--- config.mk ---
export PLATFORM = ihp-sg13g2
export DESIGN_NAME = tan_share_arbiter
export DESIGN_NICKNAME = d
export VERILOG_FILES = /design/src/rtl/tan_share_arbiter.sv
export SDC_FILE = /design/constraint.sdc
export NUM_CORES = 1
export LEC_CHECK = 0
export BUFFER_PORTS_ARGS = -buffer_cell sg13g2_buf_2
export CORE_UTILIZATION = 45
export DETAILED_ROUTE_END_ITERATION = 10
export MAX_ROUTING_LAYER = Metal4
export PLACE_DENSITY_LB_ADDON = 0.1
export SYNTH_ARGS = -nofsm -noshare
export SYNTH_HDL_FRONTEND = slang
export SYNTH_SLANG_ARGS = --single-unit
--- constraint.sdc ---
create_clock -name clk -period 1.56 [get_ports clk]
set_clock_uncertainty 0.05 [all_clocks]
set_input_delay 0.078 -clock clk [delete_from_list [all_inputs] [get_ports clk]]
set_output_delay 0.078 -clock clk [all_outputs]
set_load 0.02 [all_outputs]
--- src/rtl/tan_share_arbiter.sv ---
// tan_share_arbiter: round-robin front end that shares one tangent unit
// among N requesters. It latches the winner's operand, runs the
// start/busy/ready handshake, aborts a hung operation after TIMEOUT
// cycles and hands the result back with a one-cycle one-hot ack.
module tan_share_arbiter #(
  parameter int N       = 4,
  parameter int W       = 16,
  parameter int TIMEOUT = 1024
) (
  input  logic                 clk,
  input  logic                 rst,
  input  logic [N-1:0]         req,
  input  logic [N*W-1:0]       req_x,
  output logic [N-1:0]         ack,
  output logic                 err,
  output logic [W-1:0]         res_y,
  output logic [$clog2(N)-1:0] grant_id,
  output logic                 ctl_busy,
  output logic                 tan_start,
  output logic [W-1:0]         tan_x,
  input  logic                 tan_busy,
  input  logic                 tan_ready,
  input  logic [W-1:0]         tan_y
);

  localparam int GW = $clog2(N);
  localparam int CW = (TIMEOUT > 1) ? $clog2(TIMEOUT) : 1;
  localparam logic [CW-1:0] CNT_MAX = CW'(TIMEOUT - 1);
  localparam logic [GW-1:0] LAST_RST = GW'(N - 1);

  typedef enum logic [1:0] {
    S_IDLE  = 2'd0,
    S_START = 2'd1,
    S_RUN   = 2'd2,
    S_DONE  = 2'd3
  } state_t;

  state_t        state_q, state_d;
  logic [N-1:0]  ack_q, ack_d;
  logic          err_q, err_d;
  logic [W-1:0]  res_y_q, res_y_d;
  logic [GW-1:0] grant_id_q, grant_id_d;
  logic          ctl_busy_q, ctl_busy_d;
  logic          tan_start_q, tan_start_d;
  logic [W-1:0]  tan_x_q, tan_x_d;
  logic [GW-1:0] last_grant_q, last_grant_d;
  logic [CW-1:0] cnt_q, cnt_d;

  // Round-robin pick: first pending request after last_grant, wrapping.
  // The sum is one bit wider so non-power-of-two N wraps correctly.
  logic [GW-1:0] pick;
  logic          pick_vld;
  logic [GW:0]   sum;
  logic [GW-1:0] idx;
  always_comb begin
    pick     = '0;
    pick_vld = 1'b0;
    sum      = '0;
    idx      = '0;
    for (int k = 1; k <= N; k++) begin
      sum = {1'b0, last_grant_q} + (GW+1)'(k);
      if (sum >= (GW+1)'(N)) sum = sum - (GW+1)'(N);
      idx = sum[GW-1:0];
      if (!pick_vld && req[idx]) begin
        pick     = idx;
        pick_vld = 1'b1;
      end
    end
  end

  // Operand mux for the picked requester.
  logic [W-1:0] pick_x;
  always_comb begin
    pick_x = '0;
    for (int i = 0; i < N; i++) begin
      if (pick == GW'(i)) pick_x = req_x[i*W +: W];
    end
  end

  // Next-state and registered-output logic for the handshake sequencer.
  always_comb begin
    state_d      = state_q;
    ack_d        = '0;
    err_d        = 1'b0;
    res_y_d      = res_y_q;
    grant_id_d   = grant_id_q;
    tan_start_d  = tan_start_q;
    tan_x_d      = tan_x_q;
    last_grant_d = last_grant_q;
    cnt_d        = cnt_q;

    case (state_q)
      S_IDLE: begin
        if (pick_vld) begin
          grant_id_d  = pick;
          tan_x_d     = pick_x;
          cnt_d       = '0;
          tan_start_d = 1'b1;
          state_d     = S_START;
        end
      end

      S_START: begin
        if (cnt_q == CNT_MAX) begin
          // Unit never acknowledged the start: abort with err.
          state_d             = S_DONE;
          res_y_d             = '0;
          err_d               = 1'b1;
          ack_d[grant_id_q]   = 1'b1;
          tan_start_d         = 1'b0;
          last_grant_d        = grant_id_q;
        end else begin
          cnt_d = cnt_q + 1'b1;
          if (tan_busy) begin
            tan_start_d = 1'b0;
            state_d     = S_RUN;
          end
        end
      end

      S_RUN: begin
        // Busy was already seen high, so any ready here belongs to this op.
        if (!tan_busy && tan_ready) begin
          state_d           = S_DONE;
          res_y_d           = tan_y;
          ack_d[grant_id_q] = 1'b1;
          last_grant_d      = grant_id_q;
        end else if (cnt_q == CNT_MAX) begin
          state_d           = S_DONE;
          res_y_d           = '0;
          err_d             = 1'b1;
          ack_d[grant_id_q] = 1'b1;
          tan_start_d       = 1'b0;
          last_grant_d      = grant_id_q;
        end else begin
          cnt_d = cnt_q + 1'b1;
        end
      end

      S_DONE: begin
        state_d = S_IDLE;
      end

      default: begin
        state_d     = S_IDLE;
        tan_start_d = 1'b0;
      end
    endcase

    ctl_busy_d = (state_d != S_IDLE);
  end

  // State and output registers; reset abandons any operation in flight.
  always_ff @(posedge clk or posedge rst) begin
    if (rst) begin
      state_q      <= S_IDLE;
      ack_q        <= '0;
      err_q        <= 1'b0;
      res_y_q      <= '0;
      grant_id_q   <= '0;
      ctl_busy_q   <= 1'b0;
      tan_start_q  <= 1'b0;
      tan_x_q      <= '0;
      last_grant_q <= LAST_RST;
      cnt_q        <= '0;
    end else begin
      state_q      <= state_d;
      ack_q        <= ack_d;
      err_q        <= err_d;
      res_y_q      <= res_y_d;
      grant_id_q   <= grant_id_d;
      ctl_busy_q   <= ctl_busy_d;
      tan_start_q  <= tan_start_d;
      tan_x_q      <= tan_x_d;
      last_grant_q <= last_grant_d;
      cnt_q        <= cnt_d;
    end
  end

  assign ack       = ack_q;
  assign err       = err_q;
  assign res_y     = res_y_q;
  assign grant_id  = grant_id_q;
  assign ctl_busy  = ctl_busy_q;
  assign tan_start = tan_start_q;
  assign tan_x     = tan_x_q;

endmodule

==> results of run 1 <==
==> path summary, 6_finish.rpt <==
kind                       cells after the start               startpoint  slack (ns)                    end
hold reg to reg                                1  grant_id[1]$_DFFE_PP0P_        0.24       ack[1]$_DFF_PP0_
max in group asynchronous                      4                      rst        0.95  res_y[11]$_DFFE_PP0P_
hold / removal                                 3                req_x[53]        0.03   tan_x[5]$_DFFE_PP0P_
setup reg to reg                               6     cnt_q[0]$_DFFE_PP0P_        0.16  res_y[11]$_DFFE_PP0P_
setup / recovery                               6     cnt_q[0]$_DFFE_PP0P_        0.16  res_y[11]$_DFFE_PP0P_
min in group asynchronous                      3                      rst        0.15   state_q[1]$_DFF_PP0_
==> cells in the final DEF (no fill, tap or decap) <==
| cell | instances |
|---|---|
| xor2_1 | 2 |
| o21ai_1 | 56 |
| buf_4 | 10 |
| buf_1 | 39 |
| and2_1 | 5 |
| mux2_1 | 5 |
| nor3_1 | 19 |
| and4_1 | 13 |
| nand2b_1 | 17 |
| a21oi_1 | 22 |
| buf_2 | 130 |
| xnor2_1 | 1 |
| and3_1 | 12 |
| nor3_2 | 1 |
| a21o_1 | 10 |
| dlygate4sd3_1 | 16 |
| dfrbpq_1 | 55 |
| nand3_1 | 12 |
| and4_2 | 1 |
| nand2_1 | 38 |
| a22oi_1 | 29 |
| nand4_1 | 2 |
| a221oi_1 | 3 |
| a21oi_2 | 1 |
| nor2b_1 | 18 |
| buf_8 | 2 |
| or2_1 | 4 |
| nor2_1 | 19 |
| inv_1 | 28 |
| nor4_2 | 1 |
==> area by class of cell <==
cell class / instances / share of cell area
multi-input combinational: 291 / 0.375
sequential: 55 / 0.354
timing repair buffer: 188 / 0.234
inverter: 27 / 0.0193
clock buffer: 9 / 0.0172
clock inverter: 1 / 0.000715
==> logic make-up after synthesis <==
family | count (synthesis)
and+or+nand+nor | 162
AOI/OAI and AO/OA | 121
buffers and inverters | 58
DFF | 55
muxes | 5
xor gates and xnor gates | 3
==> critical path, stage by stage (launching register included) <==
cell	delay [ns]
dfrbpq_1	0.25
nand4_1	0.24
nor3_2	0.20
o21ai_1	0.19
buf_1	0.19
a22oi_1	0.12
inv_1	0.05
==> per-layer routing <==
metal   track usage  part of all wire
Metal5            -                 0
Metal4            0             0.013
Metal3        0.138              0.42
Metal2        0.215              0.56
==> synth_stat cells <==
| cell | count |
|---|---|
| a21oi_2 | 1 |
| a221oi_1 | 3 |
| buf_2 | 8 |
| o21ai_1 | 56 |
| nor2b_1 | 18 |
| a21o_1 | 10 |
| and4_1 | 13 |
| and4_2 | 1 |
| nor4_2 | 1 |
| xor2_1 | 2 |
| a22oi_1 | 29 |
| nor3_2 | 1 |
| and2_1 | 5 |
| xnor2_1 | 1 |
| mux2_1 | 5 |
| nand2b_1 | 17 |
| nand4_1 | 2 |
| nand3_1 | 12 |
| inv_1 | 27 |
| dfrbpq_1 | 55 |
| and3_1 | 12 |
| nor2_1 | 19 |
| buf_8 | 3 |
| buf_1 | 13 |
| or2_1 | 4 |
| a21oi_1 | 22 |
| buf_4 | 7 |
| nand2_1 | 38 |
| nor3_1 | 19 |
==> repair_timing <==
action,4_1_cts,5_1_grt
hold buffers,16,0
setup endpoints to repair,0,0
endpoints found under the hold margin,16,0
==> registers in the layout, summed over array words and instances, names as in the netlist <==
| name | cells |
|---|---|
| last_grant_q | 2 |
| tan_x | 16 |
| ack | 4 |
| err | 1 |
| tan_start | 1 |
| state_q | 2 |
| ctl_busy | 1 |
| res_y | 16 |
| cnt_q | 10 |
| grant_id | 2 |
==> power by group through the flow <==
stage / clock network [mW] / registers [mW] / logic (mW)
2_1_floorplan: 0 / 3.06 / 1.42
3_3_place_gp: 0 / 2.86 / 2.33
3_5_place_dp: 0 / 2.86 / 2.38
4_1_cts: 0.519 / 2.84 / 2.41
5_1_grt: 0.568 / 2.89 / 2.69
6_report: 0.501 / 2.83 / 2.40
==> through the flow <==
step	hold WS [ns]	setup slack, ns	std cells	utilization
after detailed placement	0.223	0.162	545	0.553
after global placement	0.219	0.219	545	0.553
after floorplan	0.153	0.261	404	-
after CTS	0.0134	0.145	571	0.583
after global routing	0.0111	0.0301	571	0.583
final	0.0268	0.158	571	0.583
==> results.md, run 1 <==
- Final instance area: 7620 µm²
- TritonCTS clock tree: done
- Number of gates resized after CTS: 0
- Max-fanout violation count: 0
- Share of total power in combinational logic: 0.419
- Syn Inst Count: 404
- Fraction of synthesized cell area taken by the top area cell type: 0.447
- CP startpoint kind: flip-flop
- Portion of netlist area occupied by mux cells: 0.0150
- Overall power: 5.74 mW
- Multi-input combinational cell area: 2850 µm²
- Achievable clock frequency: 713 MHz
- Post-CTS clock slew at the launch and capture registers of the worst setup and hold paths: 0.05 ns
- Power density of the placed cells: 753 nW/µm²
- Number of storage elements in the synthesis netlist: 55
- Kind of critical path: flip-flop to flip-flop
- Total Metal3 wirelength after detailed routing: 6090 µm
- Total Metal4 wirelength after detailed routing: 191 µm
- Hold WC Path Type: input port to flip-flop
- Starting density of the core: 0.462
- Fraction of power consumed by sequential logic: 0.494
- Setup repair bufs after CTS: 0
- Post-Syn Nets: 492
- First-pass GRT wire length: 22200 µm
- Maximum fanout along the worst path: 8
- Die X-Extent: 151 µm
- Total routed wirelength: 14400 µm
- Slew at the pin closest to its max-slew limit: 0.342 ns
- P_sw: 1.91 mW
- Well tap count: 0
- Share of synthesized cell area in and, or, nand and nor gates: 0.250
- Setup TNS: 0 ns
- Dpl hpwl: 11600 µm
- Fraction of final layout cells sized beyond drive strength 1: 0.256
- Root Buffer: buf_4
- Sequential area share after synthesis: 0.447
- I/O pin count: 129
- TritonCTS buffer count: 9
- Post-synthesis compound-gate area fraction: 0.200
- Average cell area after synthesis: 14.9 µm²
- Clock net sink count: 55
- Fin. max-slew vios: 0
- Remaining global-route overflow: 0
- P_int: 3.82 mW
- Main area contributors after synthesis: dfrbpq_1 (45%), o21ai_1 (8.4%), a22oi_1 (5.2%), nand2_1 (4.6%), a21oi_1 (3.3%)
- Share of power burned in the clock network: 0.087
- Largest area contributor in the netlist: dfrbpq_1
- Static leakage power: 377 nW
- H-tree levels: 3
- Placed cell areas: 7220 µm²
- Post-synthesis instance area: 6030 µm²
- Proportion of total power due to net switching: 0.333
- Max-cap violations: 0
- Final critical-path required period: 1.40 ns
- Worst max-slew margin expressed relative to the limit: 0.863
- DIE HEIGHT: 151 µm
- Largest family of logic cells by synthesized area: simple AND/OR/NAND/NOR gates
- Setup violations, final: 0
- NumNets Final: 660
- Fill count: 758
- Insertion delay to the later sink of the worst-skew pair: 0.23 ns
- Number of global-route vias before repair: 3548
- Maximum number of pins on one net before global-route repair: 9
- Detailed-route wire length per cell: 25.2 µm
- Largest vdd supply drop: 7960 µV
- Quantity of I/O buffers inserted on ports: 128
- Core Box Area: 13100 µm²
- Row count: 30
- Length of routed wiring on Metal2: 8090 µm
- Count of unresolved DRC violations after routing: 0
- Hold Fails Final Rpt: 0
- Sequential cell area: 2690 µm²
- Die area: 22700 µm²
- Number of diodes added for antenna fixing: 0
- Arr. time, crit path: 1.47 ns
- Post-DR vias/cell: 5.86
- Total number of yosys warnings: 1
- RD Place Congestion: 0.674
- First drt pass iteration count: 4
- Maximum number of buffers from clock root to sink: 2
- Syn-to-layout area delta: 26.2%
- RSZ-0062 raised after global routing: false
- Outcome: finished, final reports clean
- Initial antenna violation count: 0
- Detailed Route Iter0 Violations: 155
- GRT Resource Usage Total: 0.119
- WP data required: 1.63 ns
- Total via count in the routed design: 3347
- Nature of the critical path endpoint: flip-flop
- Final clock period utilization by the worst path: 0.899
- Netlist cell types: 29
- Xor and xnor area share after synthesis: 0.00722
- DRT antenna net count: 0
Power figures use the tool's default switching activity.
==> inputs of run 2 (changes only) <==
==> constraint.sdc (replaced) <==
create_clock -name clk -period 1.56 [get_ports clk]
set_clock_uncertainty 0.05 [all_clocks]
set_input_delay 0.234 -clock clk [delete_from_list [all_inputs] [get_ports clk]]
set_output_delay 0.234 -clock clk [all_outputs]
set_load 0.02 [all_outputs]
==> run 2 against run 1 <==
  * The flow now finishes with violations (design-rule violations)
  * Total power shrank 0.42%
  * Combinational power is essentially flat
  * Cell area shrank 2.9%
  * Worst hold slack gained 0.11 ns
  * Critical path type unchanged
  * Highest routed layer unchanged
==> results.md, run 2 (synthesized netlist as in run 1, its figures left out) <==
- Total Metal3 wirelength after detailed routing: 6000 µm
- Die X-Extent: 151 µm
- Starting density of the core: 0.462
- Setup violations, final: 0
- First-pass GRT wire length: 21800 µm
- Max-fanout violation count: 0
- DIE HEIGHT: 151 µm
- WP data required: 1.62 ns
- TritonCTS clock tree: done
- Setup TNS: 0 ns
- CP startpoint kind: flip-flop
- Final clock period utilization by the worst path: 0.854
- RSZ-0062 raised after global routing: false
- H-tree levels: 3
- Hold WC Path Type: input port to flip-flop
- Fraction of final layout cells sized beyond drive strength 1: 0.264
- Maximum number of buffers from clock root to sink: 2
- R2R Path End: tan_x[12]$_DFFE_PP0P_
- Final instance area: 7400 µm²
- Root Buffer: buf_4
- Post-CTS clock slew at the launch and capture registers of the worst setup and hold paths: 0.05 ns
- Nature of the critical path endpoint: flip-flop
- Maximum number of pins on one net before global-route repair: 9
- Kind of critical path: flip-flop to flip-flop
- Failing checks: design-rule violations
- Number of cells on the worst hold path: 3
- Count of unresolved DRC violations after routing: 1
- Clock net sink count: 55
- Row count: 30
- Dpl hpwl: 11600 µm
- Outcome: finished, violations left
- Post-DR vias/cell: 5.84
- Timing startpoint of the critical path: last_grant_q[1]$_DFFE_PP1P_
- Crit path max-delay cell type: dfrbpq_1
- Hold Fails Final Rpt: 0
- Achievable clock frequency: 751 MHz
- Maximum fanout along the worst path: 8
- Remaining global-route overflow: 0
- Total of hold buffers inserted after clock tree synthesis: 0
- Arr. time, crit path: 1.39 ns
- Number of diodes added for antenna fixing: 0
- Number of gates resized after CTS: 0
- Die area: 22700 µm²
- Final critical-path required period: 1.33 ns
- Overall power: 5.71 mW
- RD Place Congestion: 0.686
- Static leakage power: 390 nW
- Max-cap violations: 0
- Detailed Route Iter0 Violations: 193
- First drt pass iteration count: 7
- Fin. max-slew vios: 0
- Syn-to-layout area delta: 22.6%
- Setup repair bufs after CTS: 0
- Well tap count: 0
- Detailed-route wire length per cell: 25.1 µm
- Fill count: 761
- Quantity of I/O buffers inserted on ports: 128
- Power density of the placed cells: 772 nW/µm²
- Largest vdd supply drop: 23200 µV
- Placed Cells incl. Taps: 551
- Number of cells in the finished layout apart from fillers: 561
- Slew at the pin closest to its max-slew limit: 0.331 ns
- CP Capture Point: tan_x[12]$_DFFE_PP0P_
- Total Metal4 wirelength after detailed routing: 213 µm
- I/O pin count: 129
- Most used cells in the layout excluding fill and tap cells: buf_2 (131), o21ai_1 (56), dfrbpq_1 (55), buf_1 (43), nand2_1 (38)
- DRT antenna net count: 0
- Length of routed wiring on Metal2: 7860 µm
- Core Box Area: 13100 µm²
- Total via count in the routed design: 3274
- Worst R2R Setup Slack: 0.23 ns
- Most common cell after layout, fill and taps aside: buf_2
- Total routed wirelength: 14100 µm
- Worst reg-to-reg path cell count: 8
- Worst max-slew margin expressed relative to the limit: 0.868
- TritonCTS buffer count: 9
- NumNets Final: 650
- GRT Resource Usage Total: 0.117
- Cell-by-cell trace of the critical path: buf_1, buf_1, buf_1, and4_1, nor3_1, o21ai_1, o21ai_1, o21ai_1
- Initial antenna violation count: 0
- Insertion delay to the later sink of the worst-skew pair: 0.24 ns
- Worst R2R Start: last_grant_q[1]$_DFFE_PP1P_
- Placed cell areas: 7260 µm²
- Largest stage delay, worst path: 0.25 ns
- Number of global-route vias before repair: 3424
[run 2: changes by cell type in the layout (fill, tap and decap cells not counted), sizes merged]
cell and change:
buf +6, dlygate4sd3 -16
[run 2: metal layers]
layer | global-route usage | part of all wire
Metal5 | - | 0
Metal4 | 0 | 0.015
Metal3 | 0.130 | 0.43
Metal2 | 0.217 | 0.56
[run 2: cell type report]
| class | count | area, µm² | area share |
|---|---|---|---|
| Timing Repair Buffer | 178 | 1570 | 0.212 |
| Multi-Input combinational cell | 291 | 2850 | 0.386 |
| Sequential cell | 55 | 2690 | 0.364 |
| Clock inverter | 1 | 5.44 | 0.000736 |
| Inverter | 27 | 147 | 0.0199 |
| Clock buffer | 9 | 131 | 0.0177 |
[run 2: worst max-delay path: cells and delay by family, from the launching register on]
| family | cells | cell delay (ns) |
|---|---|---|
| buffers and inverters | 3 | 0.48 |
| AO/OA/AOI/OAI | 3 | 0.20 |
| AND/OR/NAND/NOR | 2 | 0.22 |
| flip-flops | 1 | 0.25 |
[run 2: how the worst min path moves through the flow]
| stage | startpoint | end | slack (ns) |
|---|---|---|---|
| 2_1_floorplan | cnt_q[6]$_DFFE_PP0P_ | cnt_q[6]$_DFFE_PP0P_ | 0.23 |
| 3_3_place_gp | grant_id[1]$_DFFE_PP0P_ | ack[0]$_DFF_PP0_ | 0.22 |
| 3_5_place_dp | grant_id[1]$_DFFE_PP0P_ | ack[0]$_DFF_PP0_ | 0.23 |
| 4_1_cts | tan_y[15] | res_y[15]$_DFFE_PP0P_ | 0.12 |
| 5_1_grt | tan_y[12] | res_y[12]$_DFFE_PP0P_ | 0.10 |
| 6_report | tan_y[12] | res_y[12]$_DFFE_PP0P_ | 0.13 |
[run 2: where the power goes]
part           switching, mW  internal (mW)
registers              0.213           2.62
clock network          0.291          0.215
logic                   1.41          0.965
[run 2: metrics by stage]
step,setup WS (ns),util,hold WS [ns]
after floorplan,0.105,-,0.233
after global placement,0.145,0.556,0.224
after detailed placement,0.105,0.556,0.225
after CTS,0.243,0.566,0.123
after global routing,0.0957,0.566,0.103
final,0.228,0.566,0.132
==> inputs of run 3 (changes only) <==
Settings changed: ABC_AREA set to 1.
==> run 3 against run 2 <==
  * The flow now finishes without violations
  * Cell count increased by 8.7%
  * Via count down 0.98%
  * Synthesized cell count increased by 4.2%
  * Critical endpoint is now tan_x[3]$_DFFE_PP0P_
==> results.md, run 3 <==
- Post-Syn Nets: 509
- Total number of yosys warnings: 1
- Starting density of the core: 0.462
- Post-DR vias/cell: 5.31
- Main area contributors after synthesis: dfrbpq_1 (48%), nand2_1 (12%), nand3_1 (8.0%), nor2_1 (6.4%), o21ai_1 (5.1%)
- Final clock period utilization by the worst path: 0.970
- Well tap count: 0
- Cell-by-cell trace of the critical path: inv_2, nor2_2, nor2_2, nand2_1, nand2_2, nor2_2, nand2_2, nand3_1, buf_4, buf_8, buf_4, nand3_1, nand2_1, nor3_1, nor2_1
- Power density of the placed cells: 1010 nW/µm²
- Worst max-slew margin expressed relative to the limit: 0.886
- Fraction of final layout cells sized beyond drive strength 1: 0.336
- NumNets Final: 699
- Maximum number of pins on one net before global-route repair: 9
- Average cell area after synthesis: 13.4 µm²
- Arr. time, crit path: 1.58 ns
- Syn-to-layout area delta: 35.3%
- Achievable clock frequency: 661 MHz
- Share of power burned in the clock network: 0.068
- Remaining global-route overflow: 0
- Worst path setup slack after routing: 0.0461 ns
- Sequential area share after synthesis: 0.476
- Largest stage delay, worst path: 0.24 ns
- Max-fanout violation count: 0
- Total number of cells along the worst setup path: 15
- Max-cap violations: 0
- Synth cell count leaders: nand2_1 (94), dfrbpq_1 (55), nand3_1 (50), nor2_1 (50), inv_1 (47)
- Fin. max-slew vios: 0
- Clock net sink count: 55
- Outcome: finished, final reports clean
- Post-CTS clock slew at the launch and capture registers of the worst setup and hold paths: 0.05 ns
- RD Place Congestion: 0.744
- Most used standard cell by instance count after synthesis: nand2_1
- H-tree levels: 3
- P_int: 4.89 mW
- Worst path bufs/invs: 4
- GRT Resource Usage Total: 0.116
- Most used cells in the layout excluding fill and tap cells: buf_2 (135), nand2_1 (85), dfrbpq_1 (52), nand3_1 (50), inv_1 (48)
- Total Metal3 wirelength after detailed routing: 6610 µm
- Total routed wirelength: 13800 µm
- Hold Fails Final Rpt: 0
- Post-synthesis instance area: 5660 µm²
- Most common cell after layout, fill and taps aside: buf_2
- P_sw: 2.81 mW
- Count of unresolved DRC violations after routing: 0
- Row count: 29
- DRT antenna net count: 0
- Detailed Route Iter0 Violations: 165
- Root Buffer: buf_4
- Largest area contributor in the netlist: dfrbpq_1
- Number of global-route vias before repair: 3378
- Fraction of power consumed by sequential logic: 0.376
- Maximum number of buffers from clock root to sink: 2
- Total of hold buffers inserted after clock tree synthesis: 0
- Share of total power in combinational logic: 0.556
- Kind of critical path: flip-flop to flip-flop
- I/O pin count: 129
- Fraction of synthesized cell area taken by the top area cell type: 0.476
- First drt pass iteration count: 6
- TritonCTS clock tree: done
- Primary flip-flop cell chosen by synthesis mapping: dfrbpq_1
- Total Metal4 wirelength after detailed routing: 267 µm
- Crit path max-delay cell type: dfrbpq_2
- Core Box Area: 12300 µm²
- Detailed-route wire length per cell: 22.6 µm
- Netlist cell types: 23
- Worst reg-to-reg path cell count: 15
- Maximum fanout along the worst path: 8
- Length of routed wiring on Metal2: 6930 µm
- Setup TNS: 0 ns
- TritonCTS buffer count: 9
- Worst R2R Setup Slack: 0.05 ns
- CP startpoint kind: flip-flop
- Hold WC Path Type: input port to flip-flop
- RSZ-0062 raised after global routing: true
- Proportion of total power due to net switching: 0.365
- Worst Hold Margin: 0.111 ns
- Slew at the pin closest to its max-slew limit: 0.285 ns
- Number of cells on the worst hold path: 3
- Nature of the critical path endpoint: flip-flop
- Die area: 21700 µm²
- Critical path's most frequent cell: nor2_2
- Total via count in the routed design: 3242
- Insertion delay to the later sink of the worst-skew pair: 0.24 ns
- DIE HEIGHT: 147 µm
- Quantity of I/O buffers inserted on ports: 128
- Syn Inst Count: 421
- Largest vdd supply drop: 14600 µV
- Final critical-path required period: 1.51 ns
- Number of storage elements in the synthesis netlist: 55
- Family with the most delay on the worst path: simple AND/OR/NAND/NOR gates
- WP data required: 1.63 ns
- Setup violations, final: 0
- Dpl hpwl: 10900 µm
- Setup slack after placement: -0.0604 ns
- Static leakage power: 327 nW
- First-pass GRT wire length: 20600 µm
- Number of diodes added for antenna fixing: 0
- Die X-Extent: 147 µm
- Initial antenna violation count: 0
run 3: cell types whose count changed in the layout (fill, tap and decap cells not counted), moves of 20 or more:
cell	delta
nand2_1	+47
nand3_1	+38
a22oi_1	-29
o21ai_1	-24
nor2_1	+21
inv_1	+20
run 3: metal layers:
layer,up-vias,global-route usage,part of all wire
Metal1,1766,-,-
Metal2,1419,0.194,0.50
Metal3,57,0.146,0.48
Metal4,0,0,0.019
Metal5,-,-,0
run 3: cell type report:
type	instances	area (µm²)
Fill cell	698	4600
Sequential cell	55	2700
Multi-Input combinational cell	302	2650
Timing Repair Buffer	195	1910
Inverter	48	263
Clock buffer	9	131
Clock inverter	1	5.44
run 3: logic make-up after synthesis:
kind of cell / share of synthesized area
AOI/OAI and AO/OA: 0.0917
xor gates and xnor gates: 0.00769
buffers and inverters: 0.0757
DFF: 0.476
and+or+nand+nor: 0.349
run 3: path summary, 6_finish.rpt:
| check | start | to |
|---|---|---|
| hold reg to reg | res_y[0]$_DFFE_PP0P_ | res_y[0]$_DFFE_PP0P_ |
| setup reg to reg | last_grant_q[0]$_DFFE_PP1P_ | tan_x[3]$_DFFE_PP0P_ |
| setup / recovery | last_grant_q[0]$_DFFE_PP1P_ | tan_x[3]$_DFFE_PP0P_ |
| min in group asynchronous | rst | res_y[6]$_DFFE_PP0P_ |
| hold / removal | tan_y[12] | res_y[12]$_DFFE_PP0P_ |
| max in group asynchronous | rst | cnt_q[8]$_DFFE_PP0P_ |
run 3: repair_timing:
item,4_1_cts,5_1_grt
endpoints found under the setup margin,16,47
pin swaps,0,13
resized for setup,3,47
setup buffers,0,13
run 3: tightest hold or removal path: stages:
cell	delay, ns
buf_2	0.06
nand2_1	0.04
o21ai_1	0.04
run 3: through the flow:
step | instances | utilization | cell area, µm² | power [mW]
floorplan | 421 | - | 5660 | 5.13
global placement | 587 | 0.585 | 7170 | 6.53
detailed placement | 587 | 0.585 | 7170 | 6.59
CTS | 597 | 0.596 | 7310 | 7.13
global route | 610 | 0.624 | 7650 | 8.22
finish | 610 | 0.624 | 7650 | 7.70
run 3: power groups by stage:
stage	combinational [mW]	sequential [mW]	clock, mW
floorplan	1.99	3.13	0
global placement	3.62	2.92	0
detailed placement	3.67	2.92	0
CTS	3.69	2.90	0.536
global route	4.69	2.94	0.583
finish	4.28	2.90	0.521
